<file path="src/rtl/alu_op_sequencer.sv">
// Command FIFO plus IDLE/EXEC/RESP sequencer driving a shared 4-bit add/sub/compare datapath.
// Optional build macro: ALU_SEQ_RESERVED_TRAP_EN (trap op 11: dp_sel forced to 00, rsp_data 0, rsp_err 1).
module alu_op_sequencer #(
  parameter int DEPTH = 4
) (
  input  logic       clk,
  input  logic       rst_n,
  input  logic       req_valid,
  output logic       req_ready,
  input  logic [1:0] req_op,
  input  logic [3:0] req_a,
  input  logic [3:0] req_b,
  output logic [3:0] dp_a,
  output logic [3:0] dp_b,
  output logic [1:0] dp_sel,
  input  logic [3:0] dp_y,
  output logic       rsp_valid,
  input  logic       rsp_ready,
  output logic [3:0] rsp_data,
  output logic [1:0] rsp_op,
  output logic       rsp_err,
  output logic       busy,
  output logic [7:0] cmpl_cnt,
  output logic [1:0] dbg_state
);

  // Handshakes: a transfer happens on the rising edge where valid && ready are both high.
  // A producer holds valid and its payload stable until that edge; ready never depends on valid.

  localparam int AW = (DEPTH > 1) ? $clog2(DEPTH) : 1;
  localparam int CW = AW + 1;
  localparam logic [AW-1:0] PTR_ONE = 1;
  localparam logic [CW-1:0] CNT_ONE = 1;
  localparam logic [CW-1:0] CNT_FULL = CW'(DEPTH);

  typedef enum logic [1:0] {
    S_IDLE = 2'd0,
    S_EXEC = 2'd1,
    S_RESP = 2'd2
  } state_t;

  state_t        state;
  logic [9:0]    mem [DEPTH];
  logic [AW-1:0] wr_ptr;
  logic [AW-1:0] rd_ptr;
  logic [CW-1:0] count;
  logic          fifo_full;
  logic          fifo_empty;
  logic          push;
  logic          pop;
  logic [1:0]    head_op;
  logic [3:0]    head_a;
  logic [3:0]    head_b;
  logic          head_trap;
  logic [1:0]    op_q;
  logic          trap_q;

  assign fifo_full  = (count == CNT_FULL);
  assign fifo_empty = (count == '0);
  assign req_ready  = !fifo_full;
  assign push       = req_valid && !fifo_full;
  // The sequencer is the only consumer; it pops in IDLE or on a response handshake.
  assign pop        = !fifo_empty && ((state == S_IDLE) || ((state == S_RESP) && rsp_ready));
  assign {head_op, head_a, head_b} = mem[rd_ptr];

`ifdef ALU_SEQ_RESERVED_TRAP_EN
  assign head_trap = (head_op == 2'b11);
`else
  assign head_trap = 1'b0;
`endif

  assign busy      = (state != S_IDLE) || !fifo_empty;
  assign dbg_state = state;

  always_ff @(posedge clk) begin
    if (push) begin
      mem[wr_ptr] <= {req_op, req_a, req_b};
    end
  end

  always_ff @(posedge clk or negedge rst_n) begin
    if (!rst_n) begin
      wr_ptr <= '0;
      rd_ptr <= '0;
      count  <= '0;
    end else begin
      if (push) wr_ptr <= wr_ptr + PTR_ONE;
      if (pop)  rd_ptr <= rd_ptr + PTR_ONE;
      case ({push, pop})
        2'b10:   count <= count + CNT_ONE;
        2'b01:   count <= count - CNT_ONE;
        default: count <= count;
      endcase
    end
  end

  always_ff @(posedge clk or negedge rst_n) begin
    if (!rst_n) begin
      state     <= S_IDLE;
      dp_a      <= '0;
      dp_b      <= '0;
      dp_sel    <= '0;
      op_q      <= '0;
      trap_q    <= 1'b0;
      rsp_valid <= 1'b0;
      rsp_data  <= '0;
      rsp_op    <= '0;
      rsp_err   <= 1'b0;
      cmpl_cnt  <= '0;
    end else begin
      // Operand/select load shares the pop condition in both IDLE and RESP.
      if (pop) begin
        dp_a   <= head_a;
        dp_b   <= head_b;
        dp_sel <= head_trap ? 2'b00 : head_op;
        op_q   <= head_op;
        trap_q <= head_trap;
      end
      case (state)
        S_IDLE: begin
          if (pop) state <= S_EXEC;
        end
        S_EXEC: begin
          rsp_data  <= trap_q ? 4'h0 : dp_y;
          rsp_op    <= op_q;
          rsp_err   <= trap_q;
          rsp_valid <= 1'b1;
          state     <= S_RESP;
        end
        S_RESP: begin
          if (rsp_ready) begin
            rsp_valid <= 1'b0;
            cmpl_cnt  <= cmpl_cnt + 8'd1;
            state     <= pop ? S_EXEC : S_IDLE;
          end
        end
        default: state <= S_IDLE;
      endcase
    end
  end

endmodule

</file>
<file path="config.mk">
export PLATFORM = ihp-sg13g2
export DESIGN_NAME = alu_op_sequencer
export DESIGN_NICKNAME = d
export VERILOG_FILES = /design/src/rtl/alu_op_sequencer.sv
export SDC_FILE = /design/constraint.sdc
export NUM_CORES = 1
export LEC_CHECK = 0
export BUFFER_PORTS_ARGS = -buffer_cell sg13g2_buf_2
export CAP_MARGIN = 20
export CORE_ASPECT_RATIO = 1.5
export CORE_MARGIN = 35
export CORE_UTILIZATION = 45
export CTS_BUF_LIST = sg13g2_buf_8
export CTS_CLUSTER_SIZE = 4
export DETAILED_ROUTE_END_ITERATION = 7
export PLACE_DENSITY_LB_ADDON = 0.2
export SYNTH_ARGS = -nofsm -noshare
export SYNTH_HDL_FRONTEND = slang
export SYNTH_SLANG_ARGS = --single-unit
export TNS_END_PERCENT = 5
</file>
<file path="constraint.sdc">
create_clock -name clk -period 1.6 [get_ports clk]
set_clock_uncertainty 0.2 [all_clocks]
set_input_delay 0.24 -clock clk [delete_from_list [all_inputs] [get_ports clk]]
set_output_delay 0.24 -clock clk [all_outputs]
set_load 0.01 [all_outputs]
</file>
* Word-level counts from Yosys, hierarchy flattened
Memories as Yosys holds them, arrays and structs flattened. A register that Yosys moved wholly into a read port is not among the register bits. Cells that the tools add are included.
Word-level totals: logic and storage cells 46, input port bits 18, RAM bits 40, flip-flop bits (word level) 24, memories 1, output and inout bits 30
Memory list:
- mem | depth 4, width 10, read ports 1, clocked after memory_dff 1, write ports 1, RTL line 43 | logic [9:0] mem [DEPTH];
Cells by class: reduce and logical (&&, ||, !) cells 16, $add $sub $neg 5, mux-type cells 9, equal/unequal tests 7
Operator list (count):
- $add 8x1->8 const B | 1
- $pmux 2 s3 | 1
- $pmux 3 s2 | 1
- $reduce_and 2->1 | 3
- $reduce_bool 2->1 | 3
- $add 2x1->2 const B | 2
- $eq 2x1->1 const B | 2
- $eq 2x2->1 const B | 2
- $mux 1 | 4
- $mux 2 | 2
- $ne 2x2->1 const B | 2
- $add 3x1->3 const B | 1
- $eq 3x3->1 const B | 1
- $logic_and 1x1->1 | 3
- $logic_not 1->1 | 3
- $logic_not 3->1 | 1
- $sub 3x1->3 const B | 1
- $logic_not 2->1 | 1
- $logic_or 1x1->1 | 2
- $pmux 1 s2 | 1

* Depth between registers and ports, before layout
Gate-level depths: netlist of the first run.
depth after elaboration 7, depth in mapped cells 6

* Worst setup path before layout of the first run
OpenSTA, ideal clock, no wires.
path type register -> register, start point register count[0], end point memory mem[3][0], slack 0.447 ns, stages on the path, launching flop included 7, data arrival time 0.831 ns, data required time 1.278 ns, cells stage by stage dfrbpq_1 inv_4 nand3b_1 buf_4 and4_1 buf_8 mux2_1
Between the ends: cells in the longest elaborated chain, start to end 5
Ends and longest elaborated chain:
- start, declared | RTL line 46 | logic [CW-1:0] count;
- start signal, assigned | RTL line 90 | 2'b10: count <= count + CNT_ONE;
- start signal, assigned | RTL line 91 | 2'b01: count <= count - CNT_ONE;
- start signal, assigned | RTL line 92 | default: count <= count;
- $eq 3x3->1 | RTL line 58 | assign fifo_full = (count == CNT_FULL);
- $logic_not 1->1
- via req_ready | RTL line 9 | output logic req_ready,
- $logic_and 1x1->1 | RTL line 61 | assign push = req_valid && !fifo_full;
- $mux 1 | RTL line 76 | if (push) begin
- $mux 1 (implied by the code) | RTL line 77 | mem[wr_ptr] <= {req_op, req_a, req_b};
- end, declared | RTL line 43
The timed path passes the listed nets, and every way through them passes these cells.

* Worst setup path in the final report of the first run
start point register count[0], end point output port req_ready
Between the ends: cells in the longest elaborated chain, start to end 2
Ends and longest elaborated chain:
- $eq 3x3->1 | RTL line 58
- $logic_not 1->1 | RTL line 60 | assign req_ready = !fifo_full;
- end, declared | RTL line 9
No other way between the ends.

==> out/metrics.yaml, run 1 <==
status: "complete, but fails checks"
violations: "max-fanout violations"
viasPerCell: 5.69
synth-seq-cells: 74
path_class: "flip-flop to primary output"
p_seq_frac: 0.560
initial_utilization: 0.466
route.detailed.drc: 0
synth_cells: 219
insertedDiodeCount: 0
pin_count: 48
preCtsSetupSlack_ps: 308
cts.sinks: 74
metal3WireLength_microns: 4340
drv_fanout: 1
setup_tns_ps: 0
min_path_type: "input pin to flip-flop"
gr-max-usage-layer: "Metal2"
dr.pass1.iters: 4
drt-metal2-wl_microns: 5770
dr_wl_metal4_microns: 50
coreArea_sq_mm: 0.0127
fp.dieW_microns: 164
p_int_mw: 5.82
grt-ovfl-total: 0
gp_congestion: 0.526
clockBufferDepth: 2
synth_cell_types: 31
fp.dieH_microns: 211
rows: 36
path_max_fanout: 5
clk_pin_slew_worst_paths_ps: 30
routedWlPerCell_microns: 30.2
slew_headroom: 0.844
dp_hpwl_microns: 7790
ctsHtreeMaxLevel: 4
layout_setup_ws_ps: 220
antenna_found_initial: 0
cp-end-kind: "primary output"
grt_pass1_wl_microns: 15000
final-instance-count-excl-fill: 337
hold_viol_final: 0
grt_max_degree: 17
wl_microns: 10200
port_buffers: 46
avgSynthCellArea_sq_um: 27.1
final_antenna_net_count: 0
die_area_sq_mm: 0.0345
fmax_mhz: 724
pwr-share-comb: 0.268
ys_warn_count: 1
worstSetupEndpoint: "req_ready"
switchingPower_mw: 1.61
via_count: 1916
ys_seq_area_frac: 0.611
clk_latency_ps: 220
period_share: 0.863
cap_violations: 0
placed_cell_area_sq_mm: 0.00663
swShare: 0.217
use_metal3: 0.0633
startpoint: "count[0]$_DFFE_PN0P_"
ir_drop_mv: 7.47
arrival_ps: 940
p_leak_nw: 399
rrSetupSlack_ps: 300
setup.worst_path.start_class: "flip-flop"
syn_to_final_growth_pct: 20.1
reg2reg_depth: 5
drive_above_1_share: 0.220
grt_pass1_vias: 2093
drtIter0Drc: 63
rsz0062_at_grt: "false"
grt_use_metal4: 0
crit_required_ps: 1160
setup_viol: 0
cts_tree: "built"
groute.usage.overall: 0.0408
worst_pin_slew_ps: 390
layout.nets: 351
r2r-end: "mem[1][9]$_DFFE_PP_"
fin_crit_ps: 1380
worstReg2RegStart: "count[0]$_DFFE_PN0P_"
final_cell_area_sq_mm: 0.00713
clockPowerShare: 0.171
final_util: 0.560
powerDensity_mw_per_mm2: 1040
taps: 0
numCtsBuffers: 17
dp_cells: 310
use_metal2: 0.103
synth_area_sq_mm: 0.00594
slew_viol_final: 0
clockRootBuffer: "buf_8"
[state kept, by name, summed over array words and instances, names as in the netlist]
name and flops:
wr_ptr 2, rd_ptr 2, rsp_op 2, dbg_state 2
dp_a 4, count 3, rsp_valid 1, dp_b 4
mem 40, op_q 2, cmpl_cnt 8, rsp_data 4
[power groups by stage]
stage	Clock, mW	Combinational [mW]	Sequential, mW
2_1_floorplan	0	1.54	4.10
3_3_place_gp	0	2.00	4.18
3_5_place_dp	0	2.03	4.20
4_1_cts	1.30	2.04	4.18
5_1_grt	1.36	2.17	4.25
6_report	1.27	1.99	4.16
[final cells by class]
cell class | count | area [sq um]
Timing Repair Buffer | 69 | 691
Multi-Input combinational cell | 126 | 2050
Fill cell | 659 | 5610
Clock inverter | 6 | 32.7
Sequential cell | 74 | 3630
Tie cell | 41 | 298
Inverter | 4 | 27.2
Clock buffer | 17 | 401
[layer usage]
metal / part of all wire / up-vias
Metal5: 0 / -
Metal4: 0.0049 / 0
Metal3: 0.43 / 10
Metal2: 0.57 / 863
Metal1: - / 1043
[what timing repair did]
| action | CTS | global route |
|---|---|---|
| setup buffers | 0 | 0 |
| hold endpoints to repair | 2 | 2 |
| resized for setup | 0 | 0 |
| hold buffers | 2 | 2 |
[placed cells by master (no fill, tap or decap), types with 4 or more instances in the layout]
| master | n |
|---|---|
| dfrbpq_1 | 74 |
| mux2_1 | 57 |
| buf_2 | 49 |
| tiehi | 40 |
| buf_8 | 21 |
| buf_1 | 12 |
| mux4_1 | 10 |
| xnor2_1 | 10 |
| inv_1 | 9 |
| nand3_1 | 6 |
| nand2_1 | 6 |
| nor2b_1 | 4 |
| dlygate4sd3_1 | 4 |
[how the worst min path moves through the flow]
stage                                 start                 endpoint  slack (ps)  depth (start not counted)
floorplan             wr_ptr[1]$_DFFE_PN0P_    wr_ptr[1]$_DFFE_PN0P_          80                          1
global placement    cmpl_cnt[7]$_DFFE_PN0P_  cmpl_cnt[7]$_DFFE_PN0P_          70                          1
detailed placement  cmpl_cnt[7]$_DFFE_PN0P_  cmpl_cnt[7]$_DFFE_PN0P_          70                          1
CTS                                 dp_y[0]  rsp_data[0]$_DFFE_PN0P_           2                          2
global route                      req_op[1]      mem[2][9]$_DFFE_PP_          10                          2
finish                             req_b[1]      mem[3][1]$_DFFE_PP_          30                          2
[through the flow]
stage                     total power, mW  hold WS (ps)
after CTS                            7.52          2.16
after global routing                 7.79          13.8
after detailed placement             6.23          72.1
after global placement               6.18          72.5
final                                7.43          32.9
after floorplan                      5.64          78.8
[cells in the mapped netlist]
cell      instances  area share
buf_8             6       0.024
dfrbpq_1         74        0.61
or2_1             2      0.0031
nand3_1           6      0.0092
nand2b_1          1      0.0015
mux2_1           57        0.17
xnor2_1          10       0.024
buf_2             1      0.0015
nand2_1           6      0.0073
nor3_2            2      0.0055
buf_4             3      0.0073
o21ai_1           3      0.0046
nand4_1           2      0.0037
inv_4             1      0.0018
inv_1             3      0.0028
nand3b_1          2      0.0043
a21oi_1           3      0.0046
nor2_1            3      0.0037
nor2_2            1      0.0018
xor2_1            3      0.0073
a22oi_1           1      0.0018
nor3_1            3      0.0046
mux4_1           10       0.064
and4_1            2      0.0049
and3_1            1      0.0021
nor2b_1           4      0.0061
tielo             1      0.0012
a221oi_1          1      0.0024
buf_1             3      0.0037
and2_1            3      0.0046
tiehi             1      0.0012
[worst max-delay path, cell delays in order, from the launching register on]
cell and delay [ps]:
dfrbpq_1 220, inv_4 50, nand3b_1 180, buf_1 160
buf_2 110
[cells by family after synthesis]
logic type	Yosys count	share of synthesized area
mux	67	0.238
buf+inv	17	0.0410
flops	74	0.611
other cells	2	0.00245
compound gates	8	0.0134
simple gates	38	0.0623
xor+xnor	13	0.0318
Power figures use the tool's default switching activity.
==> inputs of run 2 (changes only) <==
--- a/config.mk
+++ b/config.mk
@@ -5,6 +5,7 @@
 export SDC_FILE = /design/constraint.sdc
 export NUM_CORES = 1
 export LEC_CHECK = 0
+export ABC_AREA = 1
 export BUFFER_PORTS_ARGS = -buffer_cell sg13g2_buf_2
 export CAP_MARGIN = 20
 export CORE_ASPECT_RATIO = 1.5
==> run 2 against run 1 <==
- flip-flop and latch count unchanged
- sequential power shrank 3%
- largest cell class unchanged
- the flow still finishes with violations (max-fanout violations)
- power shrank 3.6%
- area after synthesis increased by 0.67%
==> out/metrics.yaml, run 2 <==
total_power_mw: 7.17  # was 7.43 mW
final_util: 0.571  # was 0.560
largest_reg_flops: 40  # unchanged
insertedDiodeCount: 0  # unchanged
period_share: 0.858  # was 0.863
crit_required_ps: 1490  # was 1160 ps
clockRootBuffer: "buf_8"  # unchanged
setup_tns_ps: 0  # unchanged
clk_latency_ps: 230  # was 220 ps
hold_slack_ps: 43.3  # was 32.9 ps
grt_pass1_wl_microns: 16400  # was 15000 microns
reg2reg_depth: 7  # was 5
rsz0062_at_grt: "false"  # unchanged
regMostFlops: "mem"  # unchanged
fp.dieH_microns: 211  # about the same
synth_top_area_cell: "dfrbpq_1"  # unchanged
arrival_ps: 1270  # was 940 ps
rows: 36  # unchanged
violations: "max-fanout violations"  # unchanged
syn_to_final_growth_pct: 21.6  # was 20.1%
fp.dieW_microns: 164  # about the same
p_leak_nw: 380  # was 399 nW
ys.flop_type: "dfrbpq_1"  # unchanged
status: "complete, but fails checks"  # unchanged
layout.nets: 480  # was 351
hold_viol_final: 0  # unchanged
coreArea_sq_mm: 0.0127  # unchanged
cap_violations: 0  # unchanged
die_area_sq_mm: 0.0346  # was 0.0345 sq mm
synth_top_area_share: 0.607  # was 0.611
cp-end-kind: "flip-flop"  # was primary output
cts.sinks: 74  # unchanged
ir_drop_mv: 4.60  # was 7.47 mV
antenna_found_initial: 0  # unchanged
worstReg2RegStart: "count[0]$_DFFE_PN0P_"  # unchanged
dr.pass1.iters: 4  # unchanged
rrSetupSlack_ps: 230  # was 300 ps
path_max_fanout: 8  # was 5
port_buffers: 46  # unchanged
grt_pass1_vias: 2555  # was 2093
pin_count: 48  # unchanged
synth_most_common_cell: "o21ai_1"  # was dfrbpq_1
viasPerCell: 5.46  # was 5.69
route.detailed.drc: 0  # unchanged
largest_registers: "mem (40), cmpl_cnt (8)"  # unchanged
slew_headroom: 0.889  # was 0.844
ys_seq_area_frac: 0.607  # was 0.611
taps: 0  # unchanged
powerDensity_mw_per_mm2: 986  # was 1040 mW/mm^2
synth_cell_types: 24  # was 31
final_antenna_net_count: 0  # unchanged
dp_hpwl_microns: 8350  # was 7790 microns
slew_viol_final: 0  # unchanged
setup_viol: 0  # unchanged
setup.worst_path.start_class: "flip-flop"  # unchanged
clockBufferDepth: 2  # unchanged
final_cell_area_sq_mm: 0.00727  # was 0.00713 sq mm
synth-seq-cells: 74  # unchanged
fillers: 703  # was 659
grt-ovfl-total: 0  # unchanged
grt_max_degree: 17  # unchanged
metal3WireLength_microns: 4650  # was 4340 microns
ys_warn_count: 1  # unchanged
netlist_top_cells_count: "o21ai_1 (76), dfrbpq_1 (74), nand2_1 (58), inv_1 (36), a21oi_1 (17)"  # was dfrbpq_1 (74), mux2_1 (57), mux4_1 (10), xnor2_1 (10)
min_path_type: "input pin to flip-flop"  # unchanged
cts_tree: "built"  # unchanged
via_count: 2543  # was 1916
fin_crit_ps: 1370  # was 1380 ps
wl_microns: 10700  # was 10200 microns
synth_area_leaders: "dfrbpq_1 (61%), o21ai_1 (12%), nand2_1 (7.0%), mux2_1 (3.6%), inv_1 (3.3%)"  # was dfrbpq_1 (61%), mux2_1 (17%), mux4_1 (6.4%), xnor2_1 (2.4%), buf_8 (2.4%)
synth_area_sq_mm: 0.00598  # was 0.00594 sq mm
r2r-end: "mem[1][6]$_DFFE_PP_"  # was mem[1][9]$_DFFE_PP_
post-cts-setup-buffers: 0  # unchanged
routedWlPerCell_microns: 22.9  # was 30.2 microns
drv_fanout: 1  # unchanged
avgSynthCellArea_sq_um: 17.5  # was 27.1 sq um
dr_wl_metal4_microns: 149  # was 50 microns
fmax_mhz: 728  # was 724 MHz
synth_cells: 342  # was 219
path_class: "flip-flop to flip-flop"  # was flip-flop to primary output
groute.usage.overall: 0.0431  # was 0.0408
worst_pin_slew_ps: 278  # was 390 ps
gp_congestion: 0.514  # was 0.526
worstSetupEndpoint: "mem[1][6]$_DFFE_PP_"  # was req_ready
multi_input_area_sq_mm: 0.00200  # was 0.00205 sq mm
final_cell_mix: "o21ai_1 (76), dfrbpq_1 (74), nand2_1 (58)"  # was dfrbpq_1 (74), mux2_1 (57), buf_2 (49)
drt-metal2-wl_microns: 5850  # was 5770 microns
startpoint: "count[0]$_DFFE_PN0P_"  # unchanged
clk_pin_slew_worst_paths_ps: 30  # about the same
initial_utilization: 0.469  # was 0.466
register_area_sq_mm: 0.00363  # unchanged
final_common_cell: "o21ai_1"  # was dfrbpq_1
numCtsBuffers: 17  # unchanged
ctsHtreeMaxLevel: 4  # unchanged
placed_cell_area_sq_mm: 0.00677  # was 0.00663 sq mm
drive_above_1_share: 0.170  # was 0.220
drtIter0Drc: 107  # was 63
## run 2: logic make-up after synthesis
family                    after synthesis  share of synthesized area
and+or+nand+nor                        98                      0.132
AOI/OAI and AO/OA                      93                      0.141
DFF                                    74                      0.607
buffers and inverters                  53                     0.0568
muxes                                  12                     0.0364
xor gates and xnor gates               10                     0.0243
other                                   2                    0.00243
## run 2: area by class of cell
cell class              count  share of cell area
clock buffers              17              0.0552
clock inverters             6             0.00449
inverters                  37              0.0285
multi-input cells         213               0.275
flip-flops and latches     74               0.499
tie cells                  41              0.0409
repair buffers             78              0.0971
## run 2: worst min path at each step
stage,end,start,slack (ps),depth (start not counted)
floorplan,wr_ptr[0]$_DFFE_PN0P_,wr_ptr[0]$_DFFE_PN0P_,60,1
global placement,wr_ptr[0]$_DFFE_PN0P_,wr_ptr[0]$_DFFE_PN0P_,70,1
detailed placement,wr_ptr[0]$_DFFE_PN0P_,wr_ptr[0]$_DFFE_PN0P_,70,1
CTS,rsp_data[1]$_DFFE_PN0P_,dp_y[1],0.2,2
global route,dbg_state[1]$_DFFE_PN0P_,rst_n,40,1
finish,mem[3][3]$_DFFE_PP_,req_b[3],40,3
## run 2: routing by layer
metal   vias to the layer above  global-route usage  share of wire
Metal1                     1382                   -              -
Metal2                     1126               0.108           0.55
Metal3                       35              0.0683           0.44
Metal4                        0                   0          0.014
Metal5                        -                   0              0
## run 2: what timing repair did
item,in CTS,in global routing
resized for setup,0,0
hold buffers,2,2
endpoints found under the hold margin,2,2
## run 2: power by group
part / internal [mW] / switching, mW / total (mW)
logic: 0.823 / 1.05 / 1.88
clock network: 0.783 / 0.479 / 1.26
registers: 3.70 / 0.329 / 4.03
## run 2: per-stage QoR
step                setup WS [ps]  cells
global route                 86.5    466
floorplan                     481    381
CTS                           204    464
finish                        227    466
global placement              248    439
detailed placement            230    439
## run 2: worst max-delay path: stages (launching register included)
cell and delay [ps]:
dfrbpq_1 230, nor2_2 100, nand2_2 50, nand2_2 100, nor2_2 120, nand2_2 150
buf_1 180, o21ai_1 110
==> inputs of run 3 (changes only) <==
--- a/config.mk
+++ b/config.mk
@@ -10,7 +10,7 @@
 export CAP_MARGIN = 20
 export CORE_ASPECT_RATIO = 1.5
 export CORE_MARGIN = 35
-export CORE_UTILIZATION = 45
+export CORE_UTILIZATION = 55
 export CTS_BUF_LIST = sg13g2_buf_8
 export CTS_CLUSTER_SIZE = 4
 export DETAILED_ROUTE_END_ITERATION = 7
==> run 3 against run 2 <==
- the flow still finishes with violations (max-fanout violations)
- largest cell class unchanged
- critical path type unchanged
- critical path depth fell by 2
- sequential share of layout area down 0.099 points
- fmax about the same
==> out/metrics.yaml, run 3 (same netlist as run 2, synthesis figures left out) <==
drtIter0Drc: 95  # was 107
syn_to_final_growth_pct: 21.8  # was 21.6%
slew_headroom: 0.886  # was 0.889
postCtsHoldBufs: 2  # unchanged
reg2reg_depth: 5  # was 7
fillers: 529  # was 703
clockRootBuffer: "buf_8"  # unchanged
route.detailed.drc: 0  # unchanged
final_common_cell: "o21ai_1"  # unchanged
port_buffers: 46  # unchanged
setup_tns_ps: 0  # unchanged
hold_slack_ps: 46.6  # was 43.3 ps
multi_input_area_sq_mm: 0.00200  # unchanged
p_leak_nw: 248  # was 380 nW
status: "complete, but fails checks"  # unchanged
viasPerCell: 5.35  # was 5.46
crit_cells: 5  # was 7
clk_latency_ps: 230  # about the same
post-cts-setup-buffers: 0  # unchanged
final_cell_mix: "o21ai_1 (76), dfrbpq_1 (74), nand2_1 (58)"  # unchanged
pin_count: 48  # unchanged
min_path_type: "input pin to flip-flop"  # unchanged
groute.usage.overall: 0.0470  # was 0.0431
taps: 0  # unchanged
drv_fanout: 1  # unchanged
rsz0062_at_grt: "false"  # unchanged
crit_chain: "nor2_2 -> a21oi_1 -> nand3_1 -> buf_1 -> o21ai_1"  # was nor2_2 -> nand2_2 -> nand2_2 -> nor2_2 -> nand2_2 -> buf_1 -> o21ai_1
worst_pin_slew_ps: 287  # was 278 ps
clk_pin_slew_worst_paths_ps: 30  # about the same
slew_viol_final: 0  # unchanged
rows: 33  # was 36
powerDensity_mw_per_mm2: 984  # was 986 mW/mm^2
via_count: 2516  # was 2543
dp_hpwl_microns: 8330  # was 8350 microns
wl_microns: 10300  # was 10700 microns
routedWlPerCell_microns: 22.0  # was 22.9 microns
coreArea_sq_mm: 0.0106  # was 0.0127 sq mm
layout.nets: 484  # was 480
cts.sinks: 74  # unchanged
fmax_mhz: 729  # was 728 MHz
layout_setup_ws_ps: 227  # about the same
clockPowerShare: 0.175  # was 0.176
rrSetupSlack_ps: 230  # about the same
fp.dieH_microns: 198  # was 211 microns
register_area_sq_mm: 0.00363  # unchanged
largest_registers: "mem (40), cmpl_cnt (8)"  # unchanged
drive_above_1_share: 0.164  # was 0.170
ctsHtreeMaxLevel: 4  # unchanged
p_int_mw: 5.31  # was 5.30 mW
startpoint: "count[0]$_DFFE_PN0P_"  # unchanged
clockBufferDepth: 2  # unchanged
crit_family: "simple AND/OR/NAND/NOR gates"  # unchanged
cts_tree: "built"  # unchanged
period_share: 0.858  # about the same
pwr-share-comb: 0.261  # was 0.262
slowest_delay_ps: 280  # was 230 ps
path_class: "flip-flop to flip-flop"  # unchanged
setup.worst_path.start_class: "flip-flop"  # unchanged
placed_cell_area_sq_mm: 0.00678  # was 0.00677 sq mm
worstReg2RegStart: "count[0]$_DFFE_PN0P_"  # unchanged
grt-ovfl-total: 0  # unchanged
initial_utilization: 0.564  # was 0.469
ir_drop_mv: 6.29  # was 4.60 mV
fin_crit_ps: 1370  # about the same
cap_violations: 0  # unchanged
crit_buf_inv: 1  # unchanged
swShare: 0.259  # was 0.260
numCtsBuffers: 17  # unchanged
total_power_mw: 7.16  # was 7.17 mW
hold_viol_final: 0  # unchanged
grt_max_degree: 17  # unchanged
largest_reg_flops: 40  # unchanged
antenna_found_initial: 0  # unchanged
insertedDiodeCount: 0  # unchanged
arrival_ps: 1260  # was 1270 ps
gp_congestion: 0.505  # was 0.514
setup_viol: 0  # unchanged
grt_pass1_vias: 2628  # was 2555
dr.pass1.iters: 4  # unchanged
r2r-end: "mem[0][4]$_DFFE_PP_"  # was mem[1][6]$_DFFE_PP_
p_seq_frac: 0.563  # was 0.562
final_antenna_net_count: 0  # unchanged
path_max_fanout: 8  # unchanged
crit_required_ps: 1490  # about the same
regMostFlops: "mem"  # unchanged
min_path_cells: 3  # unchanged
final_cell_area_sq_mm: 0.00728  # was 0.00727 sq mm
worstSetupEndpoint: "mem[0][4]$_DFFE_PP_"  # was mem[1][6]$_DFFE_PP_
die_area_sq_mm: 0.0307  # was 0.0346 sq mm
cp-end-kind: "flip-flop"  # unchanged
slowest_stage: "nand3_1"  # was dfrbpq_1
violations: "max-fanout violations"  # unchanged
grt_pass1_wl_microns: 16400  # unchanged
switchingPower_mw: 1.85  # was 1.86 mW
fp.dieW_microns: 155  # was 164 microns
cts-resized-gates: 0  # unchanged
preCtsSetupSlack_ps: 220  # was 230 ps
## run 3: through the flow
step,std cells,util
final,470,0.687
after global routing,470,0.687
after CTS,468,0.684
after detailed placement,443,0.640
after global placement,443,0.640
after floorplan,381,-
## run 3: power groups by stage
stage | clock network (mW) | logic, mW | registers (mW)
floorplan | 0 | 1.24 | 4.02
global placement | 0 | 1.82 | 4.05
detailed placement | 0 | 1.89 | 4.06
CTS | 1.28 | 1.90 | 4.05
global route | 1.34 | 2.13 | 4.10
finish | 1.26 | 1.87 | 4.03
## run 3: worst min path at each step
stage / slack, ps / start / endpoint
6_report: 50 / req_valid / wr_ptr[0]$_DFFE_PN0P_
3_5_place_dp: 80 / wr_ptr[0]$_DFFE_PN0P_ / wr_ptr[0]$_DFFE_PN0P_
3_3_place_gp: 70 / wr_ptr[0]$_DFFE_PN0P_ / wr_ptr[0]$_DFFE_PN0P_
2_1_floorplan: 60 / wr_ptr[0]$_DFFE_PN0P_ / wr_ptr[0]$_DFFE_PN0P_
5_1_grt: 40 / req_valid / wr_ptr[0]$_DFFE_PN0P_
4_1_cts: 6 / dp_y[3] / rsp_data[3]$_DFFE_PN0P_
## run 3: area by class of cell
class                      count  share of cell area
inverter                      37              0.0284
multi-input combinational    213               0.274
sequential                    74               0.498
timing repair buffer          82              0.0989
clock inverter                 6             0.00449
clock buffer                  17              0.0551
tie                           41              0.0409
## run 3: worst register-to-register path, stage by stage, from the launching register on
cell	delay [ps]
dfrbpq_1	230
nor2_2	90
a21oi_1	140
nand3_1	280
buf_1	200
o21ai_1	110
## run 3: per-layer routing
layer / GRT usage / routed length, microns / vias to the layer above / share of wire
Metal3: 0.0766 / 4480 / 25 / 0.43
Metal5: 0 / 0 / - / 0
Metal2: 0.115 / 5730 / 1095 / 0.55
Metal1: - / - / 1396 / -
Metal4: 0 / 130 / 0 / 0.013
